**src/rtl/gpio_cond_pkg.sv**
```systemverilog
// Shared constants and types for the GPIO input conditioner.
// Pure definitions: no latency, no backpressure.
package gpio_cond_pkg;

    localparam int N_IN_DEFAULT        = 14;
    localparam int KEY_LSB             = 0;
    localparam int KEY_W               = 4;
    localparam int SW_LSB              = 4;
    localparam int SW_W                = 10;
    localparam int DEBOUNCE_10MS_25MHZ = 250000;

    typedef enum logic {
        ST_STABLE   = 1'b0,
        ST_COUNTING = 1'b1
    } deb_state_e;

    // Sized so the counter can hold DEBOUNCE_CYCLES without wrapping.
    function automatic int cnt_width(input int cycles);
        return $clog2(cycles + 1);
    endfunction

endpackage

```
**src/rtl/gpio_in_conditioner_if.sv**
```systemverilog
// Board-input / PIO-side signal bundle of the conditioner.
// Wires only: no latency, no backpressure (inputs sampled every cycle).
interface gpio_in_conditioner_if
    import gpio_cond_pkg::*;
#(
    parameter int N_IN = N_IN_DEFAULT
);
    logic [N_IN-1:0] raw_i;
    logic [N_IN-1:0] clear_i;
    logic [31:0]     gpio_o;
    logic [N_IN-1:0] rise_o;
    logic [N_IN-1:0] fall_o;
    logic [N_IN-1:0] pending_o;
    logic            irq_o;

    modport master (
        output raw_i, clear_i,
        input  gpio_o, rise_o, fall_o, pending_o, irq_o
    );

    modport slave (
        input  raw_i, clear_i,
        output gpio_o, rise_o, fall_o, pending_o, irq_o
    );
endinterface

```
**src/rtl/gpio_debounce_bit.sv**
```systemverilog
// One input bit: synchronizer, stability counter, debounced level and edge pulses.
// Latency SYNC_STAGES+DEBOUNCE_CYCLES-1 cycles from sampling edge; no backpressure.
module gpio_debounce_bit
    import gpio_cond_pkg::*;
#(
    parameter int   SYNC_STAGES     = 2,
    parameter int   DEBOUNCE_CYCLES = DEBOUNCE_10MS_25MHZ,
    parameter logic RESET_BIT       = 1'b0
) (
    input  logic clk,
    input  logic reset,
    input  logic raw,
    output logic deb,
    output logic rise,
    output logic fall
);
    localparam int               CNT_W    = cnt_width(DEBOUNCE_CYCLES);
    localparam logic [CNT_W-1:0] CNT_LAST = CNT_W'(DEBOUNCE_CYCLES - 1);

    logic [SYNC_STAGES-1:0] sync_q;
    logic                   s;
    deb_state_e             state_q, state_d;
    logic [CNT_W-1:0]       cnt_q, cnt_d;
    logic                   deb_q, deb_d;
    logic                   rise_q, rise_d;
    logic                   fall_q, fall_d;
    logic                   accept;

    always_ff @(posedge clk) begin
        if (reset) begin
            sync_q <= {SYNC_STAGES{RESET_BIT}};
        end else begin
            sync_q <= {sync_q[SYNC_STAGES-2:0], raw};
        end
    end

    assign s = sync_q[SYNC_STAGES-1];

    always_ff @(posedge clk) begin
        if (reset) begin
            state_q <= ST_STABLE;
            cnt_q   <= '0;
            deb_q   <= RESET_BIT;
            rise_q  <= 1'b0;
            fall_q  <= 1'b0;
        end else begin
            state_q <= state_d;
            cnt_q   <= cnt_d;
            deb_q   <= deb_d;
            rise_q  <= rise_d;
            fall_q  <= fall_d;
        end
    end

    always_comb begin
        state_d = state_q;
        cnt_d   = cnt_q;
        deb_d   = deb_q;
        rise_d  = 1'b0;
        fall_d  = 1'b0;
        accept  = 1'b0;
        case (state_q)
            ST_STABLE: begin
                if (s != deb_q) begin
                    if (DEBOUNCE_CYCLES == 1) begin
                        accept = 1'b1;
                    end else begin
                        state_d = ST_COUNTING;
                        cnt_d   = CNT_W'(1);
                    end
                end
            end
            ST_COUNTING: begin
                // Terminal compare ahead of the increment keeps the counter from wrapping.
                if (s == deb_q) begin
                    state_d = ST_STABLE;
                    cnt_d   = '0;
                end else if (cnt_q == CNT_LAST) begin
                    accept = 1'b1;
                end else begin
                    cnt_d = cnt_q + CNT_W'(1);
                end
            end
            default: begin
                state_d = ST_STABLE;
                cnt_d   = '0;
            end
        endcase
        if (accept) begin
            deb_d   = s;
            rise_d  = s;
            fall_d  = ~s;
            state_d = ST_STABLE;
            cnt_d   = '0;
        end
    end

    assign deb  = deb_q;
    assign rise = rise_q;
    assign fall = fall_q;

endmodule

```
**src/rtl/gpio_in_conditioner.sv**
```systemverilog
// Debounced 32-bit PIO input word with per-bit edge pulses and sticky change flags.
// Latency SYNC_STAGES+DEBOUNCE_CYCLES-1 to gpio_o, +1 to pending/irq; no backpressure.
module gpio_in_conditioner
    import gpio_cond_pkg::*;
#(
    parameter int              N_IN            = N_IN_DEFAULT,
    parameter int              SYNC_STAGES     = 2,
    parameter int              DEBOUNCE_CYCLES = DEBOUNCE_10MS_25MHZ,
    parameter logic [N_IN-1:0] RESET_VAL       = {{(N_IN-KEY_W){1'b0}}, {KEY_W{1'b1}}},
    parameter logic [N_IN-1:0] INV_MASK        = '0
) (
    input  logic                 clk,
    input  logic                 reset,
    gpio_in_conditioner_if.slave bus
);
    logic [N_IN-1:0] deb;
    logic [N_IN-1:0] rise;
    logic [N_IN-1:0] fall;
    logic [N_IN-1:0] pending_q, pending_d;
    logic            irq_q;

    for (genvar i = 0; i < N_IN; i++) begin : g_bit
        gpio_debounce_bit #(
            .SYNC_STAGES    (SYNC_STAGES),
            .DEBOUNCE_CYCLES(DEBOUNCE_CYCLES),
            .RESET_BIT      (RESET_VAL[i])
        ) u_bit (
            .clk  (clk),
            .reset(reset),
            .raw  (bus.raw_i[i]),
            .deb  (deb[i]),
            .rise (rise[i]),
            .fall (fall[i])
        );
    end

    // New edges override a simultaneous clear so no transition is lost.
    always_comb begin
        pending_d = (pending_q & ~bus.clear_i) | rise | fall;
    end

    always_ff @(posedge clk) begin
        if (reset) begin
            pending_q <= '0;
            irq_q     <= 1'b0;
        end else begin
            pending_q <= pending_d;
            irq_q     <= |pending_d;
        end
    end

    assign bus.gpio_o    = 32'(deb ^ INV_MASK);
    assign bus.rise_o    = rise;
    assign bus.fall_o    = fall;
    assign bus.pending_o = pending_q;
    assign bus.irq_o     = irq_q;

endmodule

```
**src/flat_wrapper.sv**
```systemverilog
// flat-port wrapper written by rule: the top's interface ports become plain ports
module gpio_in_conditioner_flat import gpio_cond_pkg::*;
#(
    parameter int              N_IN            = N_IN_DEFAULT,
    parameter int              SYNC_STAGES     = 2,
    parameter int              DEBOUNCE_CYCLES = DEBOUNCE_10MS_25MHZ,
    parameter logic [N_IN-1:0] RESET_VAL       = {{(N_IN-KEY_W){1'b0}}, {KEY_W{1'b1}}},
    parameter logic [N_IN-1:0] INV_MASK        = '0
)
  (clk, reset, bus_raw_i, bus_clear_i, bus_gpio_o, bus_rise_o, bus_fall_o, bus_pending_o, bus_irq_o);
  gpio_in_conditioner_if #(.N_IN(N_IN)) bus_i ();
  input  logic clk;
  input  logic reset;
  input wire logic [$bits(bus_i.raw_i)-1:0] bus_raw_i;
  input wire logic [$bits(bus_i.clear_i)-1:0] bus_clear_i;
  output wire logic [$bits(bus_i.gpio_o)-1:0] bus_gpio_o;
  output wire logic [$bits(bus_i.rise_o)-1:0] bus_rise_o;
  output wire logic [$bits(bus_i.fall_o)-1:0] bus_fall_o;
  output wire logic [$bits(bus_i.pending_o)-1:0] bus_pending_o;
  output wire logic [$bits(bus_i.irq_o)-1:0] bus_irq_o;
  assign bus_i.raw_i = bus_raw_i;
  assign bus_i.clear_i = bus_clear_i;
  assign bus_gpio_o = bus_i.gpio_o;
  assign bus_rise_o = bus_i.rise_o;
  assign bus_fall_o = bus_i.fall_o;
  assign bus_pending_o = bus_i.pending_o;
  assign bus_irq_o = bus_i.irq_o;
  gpio_in_conditioner #(.N_IN(N_IN), .SYNC_STAGES(SYNC_STAGES), .DEBOUNCE_CYCLES(DEBOUNCE_CYCLES), .RESET_VAL(RESET_VAL), .INV_MASK(INV_MASK)) u_core (.clk(clk), .reset(reset), .bus(bus_i));
endmodule
```
**config.mk**
```make
export PLATFORM = ihp-sg13g2
export DESIGN_NAME = gpio_in_conditioner_flat
export DESIGN_NICKNAME = d
export VERILOG_FILES = /design/src/rtl/gpio_cond_pkg.sv /design/src/rtl/gpio_in_conditioner_if.sv /design/src/rtl/gpio_debounce_bit.sv /design/src/rtl/gpio_in_conditioner.sv /design/src/flat_wrapper.sv
export SDC_FILE = /design/constraint.sdc
export NUM_CORES = 1
export LEC_CHECK = 0
export BUFFER_PORTS_ARGS = -buffer_cell sg13g2_buf_2
export CELL_PAD_IN_SITES_DETAIL_PLACEMENT = 0
export CELL_PAD_IN_SITES_GLOBAL_PLACEMENT = 1
export CORE_MARGIN = 22
export CORE_UTILIZATION = 35
export DETAILED_ROUTE_END_ITERATION = 10
export GPL_ROUTABILITY_DRIVEN = 0
export PLACE_DENSITY_LB_ADDON = 0.1
export SYNTH_ARGS = -nofsm -noshare
export SYNTH_HDL_FRONTEND = slang
export SYNTH_SLANG_ARGS = --single-unit
```
**constraint.sdc**
```tcl
create_clock -name clk -period 3.6 [get_ports clk]
set_clock_uncertainty 0.15 [all_clocks]
set_input_delay 0.36 -clock clk [delete_from_list [all_inputs] [get_ports clk]]
set_output_delay 0.36 -clock clk [all_outputs]
set_load 0.005 [all_outputs]
```
==> summary.md, run 1 <==
| Metric | Value |
|---|---|
| Max Root-Sink Buffers | 3 |
| Number of CTS-inserted buffers | 53 |
| Sequential element share of the synthesized area | 0.485 |
| Startpoint types | register |
| Largest net degree at the start of global routing | 9 |
| Post-DP HPWL | 43500 µm |
| Pwr/cell area | 234 nW/µm² |
| Number of fill cells | 6264 |
| Reg power frac | 0.591 |
| Outcome | finished clean |
| Hold Crit Class | input port to register |
| Reg-to-reg endpoint | u_core.g_bit[8].u_bit.cnt_q[12]$_SDFFE_PP0P_ |
| CP endpoint | u_core.g_bit[8].u_bit.cnt_q[12]$_SDFFE_PP0P_ |
| Maximum clock frequency | 522 MHz |
| Worst Setup SP | u_core.g_bit[8].u_bit.cnt_q[2]$_SDFFE_PP0P_ |
| Row cnt | 83 |
| GR Overflow Total | 0 |
| Min cycle time layout | 1.92 ns |
| Core footprint | 99700 µm² |
| Sw Ratio | 0.149 |
| Clock sink total | 351 |
| Die width | 362 µm |
| GRT Util Overall | 0.0572 |
| Die Y | 362 µm |
| # Taps | 0 |
| Clk slew on worst S/H paths | 0.03 ns |
| Top delay family on crit path | simple AND/OR/NAND/NOR gates |
| Sequential cell area | 17200 µm² |
| Synth area leader | dfrbpq_1 |
| CP Capture Type | register |
| Crit path top cell by count | nand4_1 |
| First-pass GRT wire length | 92100 µm |
| Drt drc | 0 |
| Worst skew pair latency | 0.28 ns |
| Clk root buf | buf_16 |
| Most frequent cells in the layout | dfrbpq_1, tiehi, nor2_1 |
| Critical Path RT | 3.61 ns |
| CP Depth | 6 |
| Final Cycle Share | 0.533 |
| TritonCTS clock tree | built |
| Vias | 13905 |
| Worst Reg2Reg Path Length in Cells | 6 |
| Initial DRC Count | 489 |
| Final Slew Violations | 0 |
| Final setup TNS | 0 ns |
| Syn Area/Cell | 16.1 µm² |
| Share of post-route cells with drive strength above 1 | 0.0644 |
| Max Cap Viol | 0 |
| Post-DRT Antenna Nets | 0 |
| Port Buffers | 86 |
| I/O pin total | 105 |
| Logic pwr share | 0.021 |
| Max-fanout violation count | 0 |
| Slew headroom | 0.698 |
| Reg2reg start | u_core.g_bit[8].u_bit.cnt_q[2]$_SDFFE_PP0P_ |
| Number of synthesized register bits | 351 |
| Slew @ Worst Pin | 0.757 ns |
| Multi-input gate area | 14400 µm² |
| VDD IR max | 4.30 mV |
| Critical path, cell by cell | nand4_1, nor4_1, nand4_1, nand2_1, buf_1, nor2_1 |
| RSZ-0062 raised after global routing | no |
| Psw | 1.34 mW |
| CP Buf/Inv Count | 1 |
| Main area contributors after synthesis | dfrbpq_1, nor2_1, buf_1 |
| Cell Int Power | 7.65 mW |
| Design Power | 9.00 mW |
| Post-cts sizing count | 0 |
| CTS H-tree depth | 3 |
| Setup violators final | 0 |
| Crit-path max cell delay | 0.41 ns |
| Fin. Hold Viols | 0 |
| WHS Path Cells | 2 |
| Synth-to-layout area growth | 8.66% |
| Leak | 3970 nW |
| Clk network pwr share | 0.387 |
| Worst reg2reg setup slack | 1.68 ns |
| Initial core utilization | 0.355 |
| Nets@finish | 2449 |
| N_diodes | 0 |
| Post-CTS Setup Inserts | 0 |
| Cells after Synth | 2200 |
| Count of cell types in the netlist | 37 |
| CP arrival | 1.93 ns |
| CTS hold repair buffers | 0 |
| Yosys top cell area share | 0.485 |
| Final WL | 56900 µm |
| Vias in the first global route | 14412 |
| CP max FO | 8 |
| First-pass iteration count of the detailed router | 5 |
| Max stage delay cell, worst path | nand4_1 |
| Kind of critical path | register to register |
| Antenna violations before repair | 0 |
| Drt wl/cell | 23.5 µm |
| Synth Cell Area | 35400 µm² |
| Die ar. | 131000 µm² |
| Vias per inst | 5.74 |
| YS warnings | 1 |
[worst min-delay path by stage]
stage                                                      from                                          end
finish                                            bus_raw_i[10]  u_core.g_bit[10].u_bit.sync_q[0]$_SDFF_PP0_
floorplan           u_core.g_bit[10].u_bit.sync_q[0]$_SDFF_PP0_  u_core.g_bit[10].u_bit.sync_q[1]$_SDFF_PP0_
CTS                                               bus_raw_i[10]  u_core.g_bit[10].u_bit.sync_q[0]$_SDFF_PP0_
global route                                       bus_raw_i[5]   u_core.g_bit[5].u_bit.sync_q[0]$_SDFF_PP0_
global placement     u_core.g_bit[9].u_bit.sync_q[0]$_SDFF_PP0_   u_core.g_bit[9].u_bit.sync_q[1]$_SDFF_PP0_
detailed placement   u_core.g_bit[9].u_bit.sync_q[0]$_SDFF_PP0_   u_core.g_bit[9].u_bit.sync_q[1]$_SDFF_PP0_
[cell families after synthesis]
group | count (synthesis) | synth area share
AOI/OAI and AO/OA | 181 | 0.0480
DFF | 351 | 0.485
muxes | 10 | 0.00512
buffers and inverters | 425 | 0.109
and+or+nand+nor | 1048 | 0.277
other | 2 | 0.000410
xor gates and xnor gates | 183 | 0.0750
[cells in the mapped netlist]
master and count:
nor2_2 1, nand4_1 118, xnor2_1 86, nand2_1 131, a22oi_1 8, and3_1 26, buf_4 37, nor4_1 71
inv_1 57, xor2_1 97, or3_1 47, tielo 1, buf_1 211, nor2b_1 56, and2_1 43, and4_1 41
tiehi 1, buf_8 24, nor2_1 246, or4_1 10, nand3_1 116, nor4_2 6, nand2_2 3, a21o_1 2
a21oi_1 81, dfrbpq_1 351, nand2b_1 22, nand3b_1 6, o21ai_1 83, mux2_1 10, nor3_2 2, a221oi_1 7
or2_1 25, inv_2 1, buf_2 94, buf_16 1, nor3_1 78
[power by group through the flow]
stage / Sequential, mW / Combinational, mW / Clock, mW
2_1_floorplan: 5.35 / 0.199 / 0
3_3_place_gp: 5.36 / 0.190 / 0
3_5_place_dp: 5.36 / 0.189 / 0
4_1_cts: 5.32 / 0.189 / 3.57
5_1_grt: 5.32 / 0.223 / 3.71
6_report: 5.32 / 0.190 / 3.48
[sequential cells by signal, summed over array words and instances, names as in the netlist]
| signal | count |
|---|---|
| u_core.g_bit.u_bit.cnt_q | 252 |
| u_core.g_bit.u_bit.sync_q | 28 |
| u_core.bus.pending_o | 14 |
| u_core.g_bit.u_bit.deb | 14 |
| u_core.g_bit.u_bit.fall | 14 |
| u_core.g_bit.u_bit.rise | 14 |
| u_core.g_bit.u_bit.state_q | 14 |
| u_core.bus.irq_o | 1 |
[metal layers]
| layer | wire length (µm) | global-route usage | vias to the layer above |
|---|---|---|---|
| Metal1 | - | - | 7644 |
| Metal3 | 28100 | 0.102 | 104 |
| Metal4 | 385 | 0.000258 | 0 |
| Metal5 | 0 | 0 | - |
| Metal2 | 28400 | 0.129 | 6157 |
[worst reg2reg max path, stage delays in order (launching register included)]
cell and delay, ns:
dfrbpq_1 0.20, nand4_1 0.26, nor4_1 0.21, nand4_1 0.41, nand2_1 0.31, buf_1 0.19, nor2_1 0.06
[cell type report]
| type | instances | area share |
|---|---|---|
| inverter | 58 | 0.00825 |
| clock buffer | 57 | 0.0672 |
| sequential | 351 | 0.447 |
| timing repair buffer | 164 | 0.0350 |
| tie | 369 | 0.0696 |
| clock inverter | 1 | 0.000141 |
| multi-input combinational | 1422 | 0.373 |
[metrics by stage]
stage	cells	hold slack [ns]	instance area, µm²	setup WS (ns)	utilization
after floorplan	2567	0.0964	38100	2.21	-
final	2422	0.0800	38500	1.68	0.386
after detailed placement	2364	0.100	35900	1.59	0.360
after CTS	2422	0.0203	38500	1.57	0.386
after global placement	2364	0.0993	35900	1.51	0.360
after global routing	2422	0.0190	38500	1.47	0.386
No activity file was read; power rests on OpenSTA's default activity.
==> inputs of run 2 (changes only) <==
Clock period 3.6 ns to 1.9 ns, I/O delays scaled along.
==> run 2 against run 1 <==
Combinational power is 110% higher. Sequential power is 90% higher. Sequential cell count stayed put. Total power increased by 90%. Largest power group unchanged.
==> summary.md, run 2 (synthesis results as in run 1) <==
| Metric | Value |
|---|---|
| CP arrival | 1.68 ns |
| Row cnt | 83 |
| Reg power frac | 0.590 |
| Share of post-route cells with drive strength above 1 | 0.0682 |
| Vias per inst | 5.70 |
| Port Buffers | 86 |
| Clk root buf | buf_16 |
| Max-fanout violation count | 0 |
| RSZ-0062 raised after global routing | no |
| Initial DRC Count | 543 |
| Number of CTS-inserted buffers | 53 |
| Vias in the first global route | 14728 |
| Final WL | 56800 µm |
| CP Capture Type | register |
| Largest regs | u_core.g_bit.u_bit.cnt_q: 252 flops, u_core.g_bit.u_bit.sync_q: 28 flops |
| Reg2reg start | u_core.g_bit[5].u_bit.sync_q[1]$_SDFF_PP0_ |
| CP max FO | 8 |
| Most frequent cells in the layout | dfrbpq_1, tiehi, nor2_1 |
| Psw | 2.57 mW |
| Final Cycle Share | 0.878 |
| Sw Ratio | 0.150 |
| Die ar. | 131000 µm² |
| I/O pin total | 105 |
| Initial core utilization | 0.355 |
| Kind of critical path | register to register |
| Post-DRT Antenna Nets | 0 |
| Clk slew on worst S/H paths | 0.02 ns |
| Leak | 3950 nW |
| Hold wc startpoint | u_core.g_bit[13].u_bit.sync_q[0]$_SDFF_PP0_ |
| Max Cap Viol | 0 |
| Setup violators final | 0 |
| Clock sink total | 351 |
| First-pass iteration count of the detailed router | 7 |
| Fin. Hold Viols | 0 |
| Drt drc | 0 |
| Maximum clock frequency | 600 MHz |
| VDD IR max | 8.30 mV |
| Final Slew Violations | 0 |
| Cell Int Power | 14.5 mW |
| Reg-to-reg endpoint | u_core.g_bit[5].u_bit.cnt_q[12]$_SDFFE_PP0P_ |
| Min cycle time layout | 1.67 ns |
| Drt wl/cell | 23.0 µm |
| Hold Crit Class | register to register |
| GRT Util Overall | 0.0568 |
| Largest Register | u_core.g_bit.u_bit.cnt_q |
| Synth-to-layout area growth | 10.3% |
| WHS Path Cells | 1 |
| Worst skew pair latency | 0.29 ns |
| Critical Path RT | 1.91 ns |
| Clk network pwr share | 0.387 |
| Vias | 14057 |
| Max reg flops | 252 |
| Startpoint types | register |
| N_diodes | 0 |
| Die width | 362 µm |
| Nets@finish | 2491 |
| Post-DP HPWL | 42800 µm |
| TritonCTS clock tree | built |
| GR Overflow Total | 0 |
| # Taps | 0 |
| Max Root-Sink Buffers | 3 |
| Worst Reg2Reg Path Length in Cells | 6 |
| First-pass GRT wire length | 91700 µm |
| Hold Path Sink | u_core.g_bit[13].u_bit.sync_q[1]$_SDFF_PP0_ |
| Worst reg2reg setup slack | 0.23 ns |
| Post-place setup slack | 0.253 ns |
| Pwr/cell area | 438 nW/µm² |
| Antenna violations before repair | 0 |
| Slew @ Worst Pin | 0.350 ns |
| Outcome | finished clean |
| PnR worst setup slack | 0.233 ns |
| Core footprint | 99700 µm² |
| CTS H-tree depth | 3 |
| Slew headroom | 0.861 |
| Largest net degree at the start of global routing | 9 |
| Logic pwr share | 0.023 |
| Final setup TNS | 0 ns |
| Die Y | 362 µm |
==> run 2: metrics by stage <==
stage          hold WS [ns]  total power [mW]  instance area (µm²)   util  instances
2_1_floorplan        0.0964              10.5                38100      -       2567
3_3_place_gp          0.100              10.5                36100  0.362       2381
3_5_place_dp          0.100              10.5                36100  0.362       2381
4_1_cts               0.105              17.3                39100  0.392       2464
5_1_grt               0.111              17.6                39100  0.392       2464
6_report              0.106              17.1                39100  0.392       2464
==> run 2: metal layers <==
layer,up-vias,track usage,wire length [µm],part of all wire
Metal2,6228,0.125,28100,0.50
Metal3,101,0.104,28300,0.50
Metal4,4,0,347,0.0061
Metal1,7724,-,-,-
Metal5,-,0,37,0.00065
==> run 2: cell type report <==
class                   count  area (µm²)
clock buffers              57        2590
clock inverters             1        5.44
fillers                  6223       60600
inverters                  58         318
multi-input cells        1422       14400
flip-flops and latches    351       17200
tie cells                 369        2680
repair buffers            206        1910
==> run 2: how the worst max path moves through the flow <==
stage                                                           start                                            to  depth (start not counted)
after floorplan           u_core.g_bit[8].u_bit.cnt_q[8]$_SDFFE_PP0P_  u_core.g_bit[8].u_bit.cnt_q[15]$_SDFFE_PP0P_                          7
after global placement     u_core.g_bit[0].u_bit.sync_q[1]$_SDFF_PP1_  u_core.g_bit[0].u_bit.cnt_q[17]$_SDFFE_PP0P_                          6
after detailed placement   u_core.g_bit[5].u_bit.sync_q[1]$_SDFF_PP0_  u_core.g_bit[5].u_bit.cnt_q[12]$_SDFFE_PP0P_                          6
after CTS                  u_core.g_bit[5].u_bit.sync_q[1]$_SDFF_PP0_  u_core.g_bit[5].u_bit.cnt_q[12]$_SDFFE_PP0P_                          6
after global routing       u_core.g_bit[5].u_bit.sync_q[1]$_SDFF_PP0_  u_core.g_bit[5].u_bit.cnt_q[12]$_SDFFE_PP0P_                          6
final                      u_core.g_bit[5].u_bit.sync_q[1]$_SDFF_PP0_  u_core.g_bit[5].u_bit.cnt_q[12]$_SDFFE_PP0P_                          6
==> run 2: worst max-delay path, stage by stage (launching register included) <==
cell and delay [ns]:
dfrbpq_1 0.21, xor2_1 0.30, nand3_1 0.20, or4_1 0.30
nand3_1 0.17, buf_2 0.17, nor2_1 0.05
==> run 2: timing repair <==
action,CTS,global route
gates resized for setup,0,0
hold buffers,25,0
setup endpoints to repair,0,0
setup buffers,0,0
endpoints found under the hold margin,25,0
==> run 2: power groups by stage <==
stage	clock network, mW	logic, mW	registers, mW
3_3_place_gp	0	0.366	10.2
3_5_place_dp	0	0.366	10.2
5_1_grt	7.07	0.463	10.1
4_1_cts	6.79	0.398	10.1
2_1_floorplan	0	0.377	10.1
6_report	6.62	0.400	10.1
